File: src/rtl/lcd_pkg.sv
// lcd_pkg: sweep states and HD44780 constants shared by the LCD feeder and controller.
package lcd_pkg;
   typedef enum logic [2:0] {IDLE, SET_L0, CHR_L0, SET_L1, CHR_L1} lcd_state_e;
   localparam logic [7:0] LCD_DDRAM_L0 = 8'h80;
   localparam logic [7:0] LCD_DDRAM_L1 = 8'hC0;
   localparam logic [7:0] ASCII_SPACE  = 8'h20;
endpackage

File: src/rtl/lcd_refresh_timer.sv
// lcd_refresh_timer: free-running period counter; tick_o is high for one cycle every PERIOD cycles.
module lcd_refresh_timer #(
   parameter int PERIOD = 5_000_000
) (
   input  logic clk_i,
   input  logic rst_i,
   output logic tick_o
);
   localparam int CW = (PERIOD > 1) ? $clog2(PERIOD) : 1;
   logic [CW-1:0] cnt_q, cnt_d;
   assign tick_o = cnt_q == CW'(PERIOD - 1);
   always_comb cnt_d = tick_o ? '0 : cnt_q + 1'b1;
   always_ff @(posedge clk_i) begin
      if (rst_i) cnt_q <= '0;
      else       cnt_q <= cnt_d;
   end
endmodule

File: src/rtl/lcd_frame_feeder.sv
// lcd_frame_feeder: 2-line frame buffer swept into the HD44780 controller over valid/ready.
// Define LCD_AUTO_REFRESH_EN to add a periodic sweep request from lcd_refresh_timer.
module lcd_frame_feeder
   import lcd_pkg::*;
#(
   parameter int LINE_LEN   = 16,
   parameter int CLK_HZ     = 50_000_000,
   parameter int REFRESH_MS = 100,
   localparam int AW = $clog2(2 * LINE_LEN),
   localparam int CW = (LINE_LEN > 1) ? $clog2(LINE_LEN) : 1
) (
   input  logic          clk_i,
   input  logic          rst_i,
   input  logic          wr_en_i,
   input  logic [AW-1:0] wr_addr_i,
   input  logic [7:0]    wr_char_i,
   input  logic          refresh_i,
   output logic          busy_o,
   output logic          cmd_valid_o,
   output logic          cmd_rs_o,
   output logic [7:0]    cmd_data_o,
   input  logic          cmd_ready_i
);
   localparam int PERIOD = CLK_HZ / 1000 * REFRESH_MS;
   localparam logic [AW:0] NCELL = (AW + 1)'(2 * LINE_LEN);
   lcd_state_e    state_q, state_d;
   logic [CW-1:0] col_q, col_d;
   logic          pend_q, pend_d, rs_q, rs_d;
   logic [7:0]    data_q, data_d;
   logic [7:0]    cells_q [2*LINE_LEN];
   logic          tick, req, busy, xfer, last;
   logic [AW-1:0] rd_idx;
`ifdef LCD_AUTO_REFRESH_EN
   lcd_refresh_timer #(.PERIOD(PERIOD)) u_timer (.clk_i(clk_i), .rst_i(rst_i), .tick_o(tick));
`else
   logic unused_period;
   assign unused_period = ^PERIOD;
   assign tick = 1'b0;
`endif
   assign req         = refresh_i | tick;
   assign busy        = state_q != IDLE;
   assign xfer        = busy && cmd_ready_i;
   assign last        = col_q == CW'(LINE_LEN - 1);
   assign rd_idx      = AW'(col_q) + AW'(1) + ((state_q == CHR_L1) ? AW'(LINE_LEN) : AW'(0));
   assign busy_o      = busy;
   assign cmd_valid_o = busy;
   assign cmd_rs_o    = rs_q;
   assign cmd_data_o  = data_q;
   // The next byte is loaded on the transfer edge, so cells read here are pre-write values.
   always_comb begin
      state_d = state_q;
      col_d   = col_q;
      pend_d  = pend_q | (req && busy);
      rs_d    = rs_q;
      data_d  = data_q;
      case (state_q)
         IDLE:   if (req) {state_d, rs_d, data_d} = {SET_L0, 1'b0, LCD_DDRAM_L0};
         SET_L0: if (xfer) {state_d, rs_d, data_d} = {CHR_L0, 1'b1, cells_q[0]};
         SET_L1: if (xfer) {state_d, rs_d, data_d} = {CHR_L1, 1'b1, cells_q[LINE_LEN]};
         CHR_L0, CHR_L1: begin
            if (xfer && !last) begin
               col_d  = col_q + 1'b1;
               data_d = cells_q[rd_idx];
            end else if (xfer) begin
               col_d = '0;
               rs_d  = 1'b0;
               if (state_q == CHR_L0) {state_d, data_d} = {SET_L1, LCD_DDRAM_L1};
               else if (pend_d)       {state_d, data_d, pend_d} = {SET_L0, LCD_DDRAM_L0, 1'b0};
               else                   {state_d, data_d} = {IDLE, 8'h00};
            end
         end
         default: state_d = IDLE;
      endcase
   end
   always_ff @(posedge clk_i) begin
      if (rst_i) begin
         state_q <= IDLE;
         col_q   <= '0;
         pend_q  <= 1'b0;
         rs_q    <= 1'b0;
         data_q  <= 8'h00;
         for (int i = 0; i < 2 * LINE_LEN; i++) cells_q[i] <= ASCII_SPACE;
      end else begin
         state_q <= state_d;
         col_q   <= col_d;
         pend_q  <= pend_d;
         rs_q    <= rs_d;
         data_q  <= data_d;
         if (wr_en_i && ({1'b0, wr_addr_i} < NCELL)) cells_q[wr_addr_i] <= wr_char_i;
      end
   end
endmodule
File: config.mk
export PLATFORM = asap7
export DESIGN_NAME = lcd_frame_feeder
export DESIGN_NICKNAME = d
export VERILOG_FILES = /design/src/rtl/lcd_pkg.sv /design/src/rtl/lcd_refresh_timer.sv /design/src/rtl/lcd_frame_feeder.sv
export SDC_FILE = /design/constraint.sdc
export NUM_CORES = 1
export LEC_CHECK = 0
export BUFFER_PORTS_ARGS = -buffer_cell BUFx3_ASAP7_75t_R
export CAP_MARGIN = 20
export CORE_ASPECT_RATIO = 2
export CORE_MARGIN = 1.2
export CORE_UTILIZATION = 45
export CORNER = WC
export DETAILED_ROUTE_END_ITERATION = 8
export GPL_TIMING_DRIVEN = 0
export PLACE_DENSITY_LB_ADDON = 0.1
export SLEW_MARGIN = 10
export SYNTH_ARGS = -nofsm -noshare
export SYNTH_HDL_FRONTEND = slang
export SYNTH_SLANG_ARGS = --single-unit
File: constraint.sdc
# times in ps, capacitances in fF
create_clock -name clk_i -period 920 [get_ports clk_i]
set_input_delay 184 -clock clk_i [delete_from_list [all_inputs] [get_ports clk_i]]
set_output_delay 184 -clock clk_i [all_outputs]
set_load 2 [all_outputs]
==> Word level (Yosys, flattened, before mapping) <==
Memories as Yosys holds them, arrays and structs flattened.
Cells that the tools add are included.
{ "op_classes": {"mux": 36, "addsub": 3, "n_bitwise": 1, "n_reduce_logical": 16, "n_eq_ne": 12} }
{ "ops": {"columns": ["operator", "n"], "rows": [
  ["$mux 8", 8],
  ["$pmux 8 s4", 1],
  ["$mux 1", 15],
  ["$mux 3", 5],
  ["$reduce_and 5->1", 3],
  ["$pmux 3 s4", 1],
  ["$mux 5", 2],
  ["$ne 2x2->1 const B", 5],
  ["$mux 4", 2],
  ["$reduce_or 8->1", 1],
  ["$eq 3x2->1 const B", 2],
  ["$reduce_bool 3->1", 2],
  ["$add 4x1->5 const B", 1],
  ["$add 5x5->5", 1],
  ["$add 4x1->4 const B", 1],
  ["$eq 4x4->1 const B", 1],
  ["$reduce_bool 4->1", 1],
  ["$reduce_or 2->1", 2],
  ["$eq 3x1->1 const B", 1],
  ["$eq 3x3->1 const B", 1],
  ["$logic_and 1x1->1", 3],
  ["$logic_not 3->1", 1],
  ["$ne 3x3->1 const B", 1],
  ["$pmux 1 s3", 1],
  ["other kinds (6)", 6]
]} }
{ "totals": {"mem_count": 1, "inputBits": 18, "elab_cells": 74, "out_inout_bits": 11, "register_bits": 17, "ramBits": 256} }
{ "mem_list": {"columns": ["name", "depth", "width", "rd", "rd_clocked_by_memory_dff", "wr", "line", "source"], "rows": [
  ["cells_q", 32, 8, 3, 0, 32, "lcd_frame_feeder.sv:30", "logic [7:0] cells_q [2*LINE_LEN];"]
]} }

==> Longest topological paths before layout <==
Gate-level depths: netlist of run 1.
{ "depth": {"depth_word": 8, "ltp_mapped": 10, "depth_no_buf": 6} }

==> Worst setup path before layout of run 1 <==
Ideal clock, no wire load.
{ "synth_timing": {"path_type": "in2reg", "start": "in rst_i", "end": "mem cells_q[0][4]", "arrival_time_ps": 522.0, "setup_ps": 28.4, "path_buffers": 4, "required_ps": 891.6, "path_slack_ps": 369.6, "path_stages": 8, "path_cell_list": "BUFx2 > OR3x1 > BUFx3 > OR4x1 > BUFx2 > BUFx2 > OAI21x1 > OA21x2"} }
{ "synth_lines": {"columns": ["item", "line", "source"], "rows": [
  ["from (decl)", "lcd_frame_feeder.sv:13", "input logic rst_i,"],
  ["to (decl)", "lcd_frame_feeder.sv:30", null]
]} }

==> Worst setup path after layout of run 1 <==
{ "layout_timing": {"start": "reg col_q[2]", "end": "reg data_q[5], in the netlist cmd_data_o[5]"} }
{ "layout_via": {"elab_chain_len": 5, "word_cells_on_any_way": 10, "classes_between": "add/sub: 2; eq/ne: 2; mux: 2; reduce/logical: 3; memory: 1"} }
{ "layout_lines": {"columns": ["item", "line", "source"], "rows": [
  ["from (decl)", "lcd_frame_feeder.sv:27", "logic [CW-1:0] col_q, col_d;"],
  ["from (signal assigned)", "lcd_frame_feeder.sv:85", "col_q <= col_d;"],
  ["$add 4x1->5 or $eq 4x4->1 (tied branches)", "lcd_frame_feeder.sv:44, lcd_frame_feeder.sv:43", null],
  ["$add 5x5->5 or $logic_not 1->1 (tied branches)", "lcd_frame_feeder.sv:44, lcd_frame_feeder.sv:61", null],
  ["$mem_v2 32x8 or $logic_and 1x1->1 (tied branches)", null, null],
  ["$mux 8 or $ne 3x3->1 (tied branches)", null, null],
  ["$pmux 8 s4 or $reduce_and 5->1 (tied branches)", null, null],
  ["to (signal assigned)", "lcd_frame_feeder.sv:88", "data_q <= data_d;"],
  ["to (decl)", "lcd_frame_feeder.sv:29", "logic [7:0] data_q, data_d;"]
]} }
Parallel ways exist; a longest one is shown, timed or not.
A chain may end at the register's enable or synchronous reset.

==> reports/results.ini, run 1 <==
[outcome]
status=finished clean

[detailed_routing]
via_count=15100
vias_per_cell=8.61
drt_iter0_drc=297
routed_wl_um=6530
ant_nets=0
dr.pass1.iters=5
wl_per_cell_um=3.74
drc=0

[place]
placement.io_buffers=26
dp_hpwl_um=5010
place_congestion=0.632

[worst_setup_path]
path_class=register to register
required_ps=1033
rr_endpoint=cmd_data_o[5]
worst_setup_path_start_kind=register
rrSetupSlack_ps=309
crit_path_cell_trace=BUFx3 -> INVx1 -> BUFx2 -> AO32x1 -> AOI211x1 -> OR3x1 -> AO32x1 -> BUFx2
critPathBufInv=4
critPathSlowestCell=DFFHQNx1
cp-end-kind=register
cp_max_fo=10
r2r-start=col_q[2]
cp.arrival_ps=724
critPathTopFamily=buffers and inverters
rr_worst_depth=8
slowest_delay_ps=109

[floorplanning]
die_width_um=17.4
start_util=0.456
die_y_um=32.3
core_um2=443
rows=110
io_pins=29
dieArea_um2=562

[cts]
cts.clk_slew.worst_paths_ps=26
cts.repair.resized=0
cts.sinks=273
cts_setup_buffers=0
cts_made_buffers=16
htreeDepth=1
holdBufCountCts=0
clk_latency_ps=126
cts.path.max_buffers=3
cts-root-buf=BUFx8
tritoncts=built

[hold_path]
whs_path_depth=2
holdCritPathClass=register to register
min_from=cells_q[20][5]
hold_path_end=cells_q[20][5]

[sta]
tns_ps=0
period_share=0.664
min_period_ps=611
rsz0062_at_grt=no
final-setup-viol-count=0
tightest_slew_ps=184
fmax_mhz=1640
hold_viol_final=0
drv_slew=0
finClkSkew_ps=12.2
holdWs_ps=98.3
relSlewSlack=0.426

[power]
clkPwrFrac=0.365
ir_drop_v=0.00193
intPower_uw=414
net-switching-power_uw=145
power_frac_seq=0.513
p_per_area_nw_per_um2=2600
power_uw=562
comb_power_share=0.122
p_sw_frac=0.259
p_leak_uw=3.30

[run]
maxCapViolCount=0

[yosys]
syn_inst=1475
synth-seq-cells=273
yosysWarnings=1
synth-async-reset-ratio=0
syn_nets=1493
yosysTopAreaCell=DFFHQNx1
synth_area_per_cell_um2=0.137
synth-main-ff-cell=DFFHQNx1
seq_area_frac_synth=0.395
synth.distinct_cells=41
netlist_area_um2=202
netlist_top_cells_area=DFFHQNx1 39%, OA21x2 14%, OAI21x1 14%, BUFx2 5.3%, AO21x1 2.6%
synth_top_area_share=0.395

[finish]
antennaDiodeCount=0
area_delta_synth_final_pct=7.37
nets=1537
drive_above_1_share=0.427

[global_routing]
grt_pass1_vias=13000
grt_pass1_wl_um=9020
grt_overflow_total=0
grt_max_degree=25
track_usage=0.137

==> cells in the mapped netlist, types with 2 or more instances <==
| cell type | number |
|---|---|
| NAND2x1 | 46 |
| AO21x1 | 59 |
| INVx4 | 2 |
| OR5x1 | 2 |
| AO31x2 | 3 |
| OA222x2 | 11 |
| AO221x1 | 9 |
| AOI211x1 | 18 |
| DFFHQNx1 | 273 |
| NAND3x1 | 17 |
| OR2x2 | 22 |
| AOI22x1 | 2 |
| AO211x2 | 2 |
| BUFx3 | 23 |
| OA21x2 | 286 |
| BUFx2 | 147 |
| AND3x1 | 35 |
| BUFx12f | 2 |
| AO22x1 | 4 |
| BUFx6f | 3 |
| OA22x2 | 15 |
| OR4x1 | 19 |
| XNOR2x2 | 3 |
| AND2x2 | 29 |
| OR3x1 | 27 |
| INVx1 | 62 |
| NOR2x1 | 16 |
| AOI21x1 | 6 |
| OAI22x1 | 3 |
| OA211x2 | 44 |
| AND4x1 | 3 |
| XOR2x2 | 2 |
| AO32x1 | 33 |
| OAI21x1 | 240 |
==> through the flow <==
step                cells  worst slack [ps]  area [µm²]  utilization
global route         1749               307         217        0.489
CTS                  1749               327         217        0.489
floorplan            1475               370         202            -
finish               1749               309         217        0.489
detailed placement   1721               296         210        0.475
global placement     1721               296         210        0.475
==> placed cells by master (no fill, tap or decap), drive strengths merged, types with 19 or more instances in the layout <==
master  instances
AND2           29
AND3           35
AO21           59
AO32           33
BUF           228
DFFHQN        273
INV            66
NAND2          47
OA21          286
OA211          44
OAI21         240
OR2            22
OR3            27
OR4            19
==> metal layers <==
layer	track usage	wire (µm)
M2	0.257	2020
M3	0.339	3780
M4	0.0200	481
M5	0.0376	249
M6	0	2
M7	0	6
==> worst max path at each step <==
stage / startpoint / endpoint / slack [ps] / depth (start not counted)
2_1_floorplan: rst_i / cells_q[0][4] / 370 / 8
3_3_place_gp: wr_en_i / cells_q[26][6] / 296 / 8
3_5_place_dp: rst_i / cells_q[26][5] / 296 / 7
4_1_cts: col_q[2] / cmd_data_o[5] / 327 / 8
5_1_grt: col_q[2] / cmd_data_o[5] / 307 / 8
6_report: col_q[2] / cmd_data_o[5] / 309 / 8
==> state kept, by name, indices dropped and copies added (netlist names) <==
name	flops
cmd_data_o	8
state_q	3
pend_q	1
cmd_rs_o	1
col_q	4
cells_q	256
==> cells by family after synthesis <==
group                     count (synthesis)  synth area share
DFF                                     273             0.395
xor gates and xnor gates                  6           0.00484
and+or+nand+nor                         219             0.105
AOI/OAI and AO/OA                       737             0.413
buffers and inverters                   240            0.0827
==> cell type report <==
cell class                      instances  area (µm²)
Buffer                                176        13.8
Clock buffer                           26        5.89
Timing Repair Buffer                   26        2.27
Tap cell                              220        6.42
Fill cell                            2324         226
Inverter                               64        2.89
Clock inverter                          2       0.292
Sequential cell                       273        79.6
Multi-Input combinational cell        962         105
==> power groups by stage <==
stage	logic [µW]	clock network, µW	registers, µW
finish	68.6	205	289
global route	70.3	212	289
CTS	67.8	205	289
detailed placement	67.6	0	298
global placement	67.5	0	298
floorplan	50.3	0	298
==> tightest hold or removal path: cells and delay by family (launching register included) <==
kind               cells  cell delay [ps]
AOI/OAI and AO/OA      1               26
DFF                    1               79
and+or+nand+nor        1               15
No activity file was read; power rests on OpenSTA's default activity.
==> inputs of run 2 (changes only) <==
Settings changed: ABC_AREA from default to 1.
Clock period 920 ps to 630 ps, I/O delays scaled along.
==> run 2 against run 1 <==
  * Utilization about the same
  * Combinational power rose to 5.3 times the previous value
  * Sequential share of layout area down 0.56 points
  * Synthesized area up 1.3%
  * Clock-buffer cell count down 3
  * Sequential power up 51%
  * Clock power up 53%
  * Largest power group unchanged
  * Routed wire length down 0.83%
==> reports/results.ini, run 2 <==
[outcome]
status=finished clean

[finish]
fillers=2465
antennaDiodeCount=0
nets=1752
fin_area_um2=220
mostFrequentLayoutCells=330 x BUFx2, 273 x DFFHQNx1, 254 x INVx1
final_cells=1966
largest_reg_flops=256
drive_above_1_share=0.321
layout_commonest_cell=BUFx2
area_delta_synth_final_pct=7.62
top_register=cells_q

[sta]
rsz0062_at_grt=no
finClkSkew_ps=10.7
tns_ps=0
drv_slew=0
hold_viol_final=0
relSlewSlack=0.452
min_period_ps=570
fmax_mhz=1750
period_share=0.905
final-setup-viol-count=0
tightest_slew_ps=175

[cts]
htreeDepth=1
cts.repair.resized=0
tritoncts=built
cts_made_buffers=16
cts_setup_buffers=0
cts.sinks=273
cts-root-buf=BUFx8
cts.path.max_buffers=3
holdBufCountCts=0
clk_latency_ps=125
cts.clk_slew.worst_paths_ps=27

[global_routing]
grt_pass1_vias=13500
grt_overflow_total=0
grt_max_degree=26
track_usage=0.134
grt_pass1_wl_um=9000

[detailed_routing]
via_count=15600
wl_per_cell_um=3.30
vias_per_cell=7.95
drc=0
dr.pass1.iters=4
drt_iter0_drc=376
routed_wl_um=6480
ant_nets=0

[place]
place_congestion=0.620
placed_cell_area_um2=213
placement.io_buffers=27
dp.cells=1938
dp_hpwl_um=4830

[yosys]
syn_nets=1707
synth.distinct_cells=34
synth-main-ff-cell=DFFHQNx1
synth.most_common_cell=BUFx2
synth_area_per_cell_um2=0.121
seq_area_frac_synth=0.389
synth_common_cells=329 x BUFx2, 273 x DFFHQNx1, 254 x INVx1
netlist_top_cells_area=DFFHQNx1 39%, AO32x1 13%, BUFx2 12%, NAND2x1 5.7%, INVx1 5.4%
synth-async-reset-ratio=0
yosysWarnings=1
synth_top_area_share=0.389
syn_inst=1689
netlist_area_um2=204
yosysTopAreaCell=DFFHQNx1
synth-seq-cells=273

[worst_setup_path]
required_ps=732
path_class=register to register
critPathTopFamily=simple AND/OR/NAND/NOR gates
cp_max_fo=10
crit_path_cell_trace=BUFx2 -> NOR3x1 -> NOR2x1 -> BUFx2 -> OA21x2 -> OAI21x1 -> NAND2x1 -> NAND2x1 -> AOI21x1
slowest_delay_ps=93
cp-end-kind=register
cp.arrival_ps=672
critPathBufInv=2
worst_setup_path_start_kind=register
critPathSlowestCell=DFFHQNx1

[power]
clkPwrFrac=0.280
net-switching-power_uw=394
p_leak_uw=2.96
intPower_uw=720
comb_power_share=0.329
ir_drop_v=0.00512
power_frac_seq=0.391
p_sw_frac=0.353
p_per_area_nw_per_um2=5070

[floorplanning]
start_util=0.454
die_y_um=32.5
dieArea_um2=569
die_width_um=17.5
core_um2=450
io_pins=29
rows=111

[hold_path]
holdCritPathClass=primary input to register

[run]
maxCapViolCount=0

-- run 2: cell types whose count changed after synthesis, sizes merged, moves of 46 or more --
cell | before | now
NAND2 | 47 | 137
OA21 | 286 | 85
AO32 | 33 | 224
OAI21 | 240 | 28
AOI22 | 2 | 48
BUF | 176 | 348
INV | 64 | 262
AOI21 | 6 | 61
-- run 2: kinds of logic (layout without fill, tap and decap cells) --
kind of cell	Yosys count	after routing	synth area share
DFF	273	273	0.389
xor gates and xnor gates	1	1	0.000784
buffers and inverters	610	665	0.183
and+or+nand+nor	267	267	0.119
AOI/OAI and AO/OA	538	538	0.308
-- run 2: worst paths after layout --
kind / startpoint / cells past startpoint / endpoint / slack [ps]
min reg2reg: cmd_data_o[3] / 2 / cmd_data_o[3] / 98
max reg2reg: col_q[2] / 9 / cmd_data_o[3] / 60
max: col_q[2] / 9 / cmd_data_o[3] / 60
min: wr_char_i[5] / 2 / cells_q[24][5] / 51
-- run 2: layer usage --
layer	routed length, µm	GRT usage
M2	2090	0.266
M3	3720	0.328
M4	496	0.0171
M5	178	0.0271
M6	0	0
M7	0	0
-- run 2: final cells by class --
type	instances	area, µm²	share of cell area
Multi-Input combinational cell	806	87.3	0.397
Sequential cell	273	79.6	0.362
Buffer	348	25.8	0.117
Inverter	262	11.7	0.0531
Tap cell	222	6.47	0.0294
Clock buffer	23	6.08	0.0276
Timing Repair Buffer	27	2.36	0.0107
Clock inverter	5	0.671	0.00305
-- run 2: power groups by stage --
stage | registers, µW | logic [µW] | clock network [µW]
after floorplan | 450 | 272 | 0
after global placement | 451 | 361 | 0
after detailed placement | 451 | 362 | 0
after CTS | 437 | 363 | 312
after global routing | 437 | 376 | 323
final | 437 | 367 | 313
-- run 2: stage by stage --
stage,util,hold slack [ps],setup WS [ps],power (µW)
after floorplan,-,93.6,143,722
after detailed placement,0.474,96.7,8.29,813
final,0.489,50.8,59.9,1120
after global routing,0.489,45.5,56.4,1140
after CTS,0.489,47.1,76.5,1110
after global placement,0.474,96.4,10.6,812
-- run 2: worst register-to-register path, stage delays in order (launching register included) --
cell and delay (ps):
DFFHQNx1 93, BUFx2 80, NOR3x1 70, NOR2x1 59, BUFx2 88, OA21x2 60
OAI21x1 22, NAND2x1 31, NAND2x1 26, AOI21x1 21
==> inputs of run 3 (changes only) <==
Settings changed: BUFFER_PORTS_ARGS -buffer_cell BUFx3_ASAP7_75t_R to -buffer_cell BUFx2_ASAP7_75t_R.
==> run 3 against run 2 <==
  * Critical path type unchanged
  * Sequential cell count stayed put
  * Non-clock buffer count stayed put
  * Final cell count stayed put
  * Sequential share of layout area hardly changed
  * Sequential power hardly changed
  * Clock skew is 2.4 ps higher
  * Worst hold slack better by 0.92 ps
  * Die area stayed put
  * Critical path depth is 2 higher
  * Setup slack better by 5.0 ps
  * Largest cell class unchanged
==> reports/results.ini, run 3 (synthesized netlist as in run 2, its figures left out) <==
[outcome]
status=finished clean

[sta]
min_period_ps=565
tns_ps=0
drv_slew=0
hold_viol_final=0
relSlewSlack=0.466
final-setup-viol-count=0
period_share=0.897
tightest_slew_ps=171
finClkSkew_ps=13.1
rsz0062_at_grt=no
fmax_mhz=1770

[finish]
fin_area_um2=220
final_core_util=0.489
area_delta_synth_final_pct=7.62
fillers=2404
nets=1752
mostFrequentLayoutCells=358 x BUFx2, 273 x DFFHQNx1, 254 x INVx1
ff_latch_area_um2=79.6
multiInputGateArea_um2=87.3
layout_commonest_cell=BUFx2
antennaDiodeCount=0
drive_above_1_share=0.321
top_register=cells_q
largest_reg_flops=256

[cts]
cts.clk_slew.worst_paths_ps=26
clk_latency_ps=126
htreeDepth=1
cts-root-buf=BUFx8
cts_setup_buffers=0
cts.path.max_buffers=3
cts.sinks=273
holdBufCountCts=0
tritoncts=built
cts.repair.resized=0
cts_made_buffers=16

[global_routing]
grt_max_degree=26
grt_pass1_vias=13300
grt_overflow_total=0
grt_pass1_wl_um=8880
track_usage=0.133

[power]
net-switching-power_uw=391
ir_drop_v=0.00253
p_leak_uw=2.95
p_per_area_nw_per_um2=5110
intPower_uw=729
power_frac_seq=0.389
p_sw_frac=0.348
comb_power_share=0.322
power_uw=1120
clkPwrFrac=0.289

[floorplanning]
die_y_um=32.5
core_um2=450
rows=111
io_pins=29
dieArea_um2=569
die_width_um=17.5
start_util=0.454

[detailed_routing]
wl_per_cell_um=3.28
routed_wl_um=6460
dr.pass1.iters=4
via_count=15800
drc=0
drt_iter0_drc=412
ant_nets=0
vias_per_cell=8.06

[worst_setup_path]
critPathTopFamily=simple AND/OR/NAND/NOR gates
slowest_delay_ps=81
cp_max_fo=10
critPathSlowestCell=DFFHQNx1
required_ps=732
critPathBufInv=4
path_class=register to register
crit_path_cell_trace=BUFx6f -> INVx4 -> NAND2x2 -> OAI21x1 -> NAND2x2 -> INVx4 -> BUFx6f -> AO21x1 -> AOI21x1 -> NAND2x1 -> AOI21x1
worst_setup_path_start_kind=register
cp-end-kind=register
cp.arrival_ps=667

[place]
dp_hpwl_um=4820
placed_cell_area_um2=213
placement.io_buffers=27
place_congestion=0.622

[run]
maxCapViolCount=0

[hold_path]
holdCritPathClass=primary input to register

run 3: cell types whose count changed in the layout (fill, tap and decap cells not counted), sizes merged:
cell,previous run,this run
BUF,398,401
INV,266,263
run 3: final cells by class:
class                   instances  share of cell area
multi-input cells             806               0.397
repair buffers                 27             0.00895
clock inverters                 2             0.00219
plain buffers                 348               0.117
flip-flops and latches        273               0.362
inverters                     262              0.0531
clock buffers                  26              0.0302
well taps                     222              0.0294
run 3: power groups by stage:
stage / clock network [µW] / logic [µW] / registers (µW)
6_report: 324 / 362 / 437
4_1_cts: 324 / 358 / 437
5_1_grt: 334 / 372 / 437
3_3_place_gp: 0 / 357 / 451
2_1_floorplan: 0 / 272 / 450
3_5_place_dp: 0 / 357 / 451
run 3: worst paths after layout:
kind,startpoint,cells past startpoint,slack [ps],to
setup / recovery,col_q[0],11,65,cmd_data_o[7]
hold / removal,rst_i,3,52,cmd_rs_o
setup reg to reg,col_q[0],11,65,cmd_data_o[7]
hold reg to reg,cells_q[8][5],2,98,cells_q[8][5]
run 3: worst min-delay path, cell delays in order:
cell	delay (ps)
BUFx3	31
AOI21x1	16
OA21x2	24
run 3: routing by layer:
metal | vias to the layer above | routed length (µm) | global-route usage
M3 | 1059 | 3680 | 0.323
M6 | 0 | 0 | 0
M7 | - | 0 | 0
M4 | 90 | 540 | 0.0154
M5 | 2 | 210 | 0.0315
M2 | 9020 | 2030 | 0.262
M1 | 5675 | - | -
run 3: through the flow:
| stage | setup WS, ps | hold WS (ps) | cells |
|---|---|---|---|
| floorplan | 143 | 93.6 | 1689 |
| global placement | 11.7 | 96.3 | 1938 |
| detailed placement | 8.51 | 96.3 | 1938 |
| CTS | 77.6 | 49.3 | 1966 |
| global route | 59.0 | 50.3 | 1966 |
| finish | 65.0 | 51.7 | 1966 |
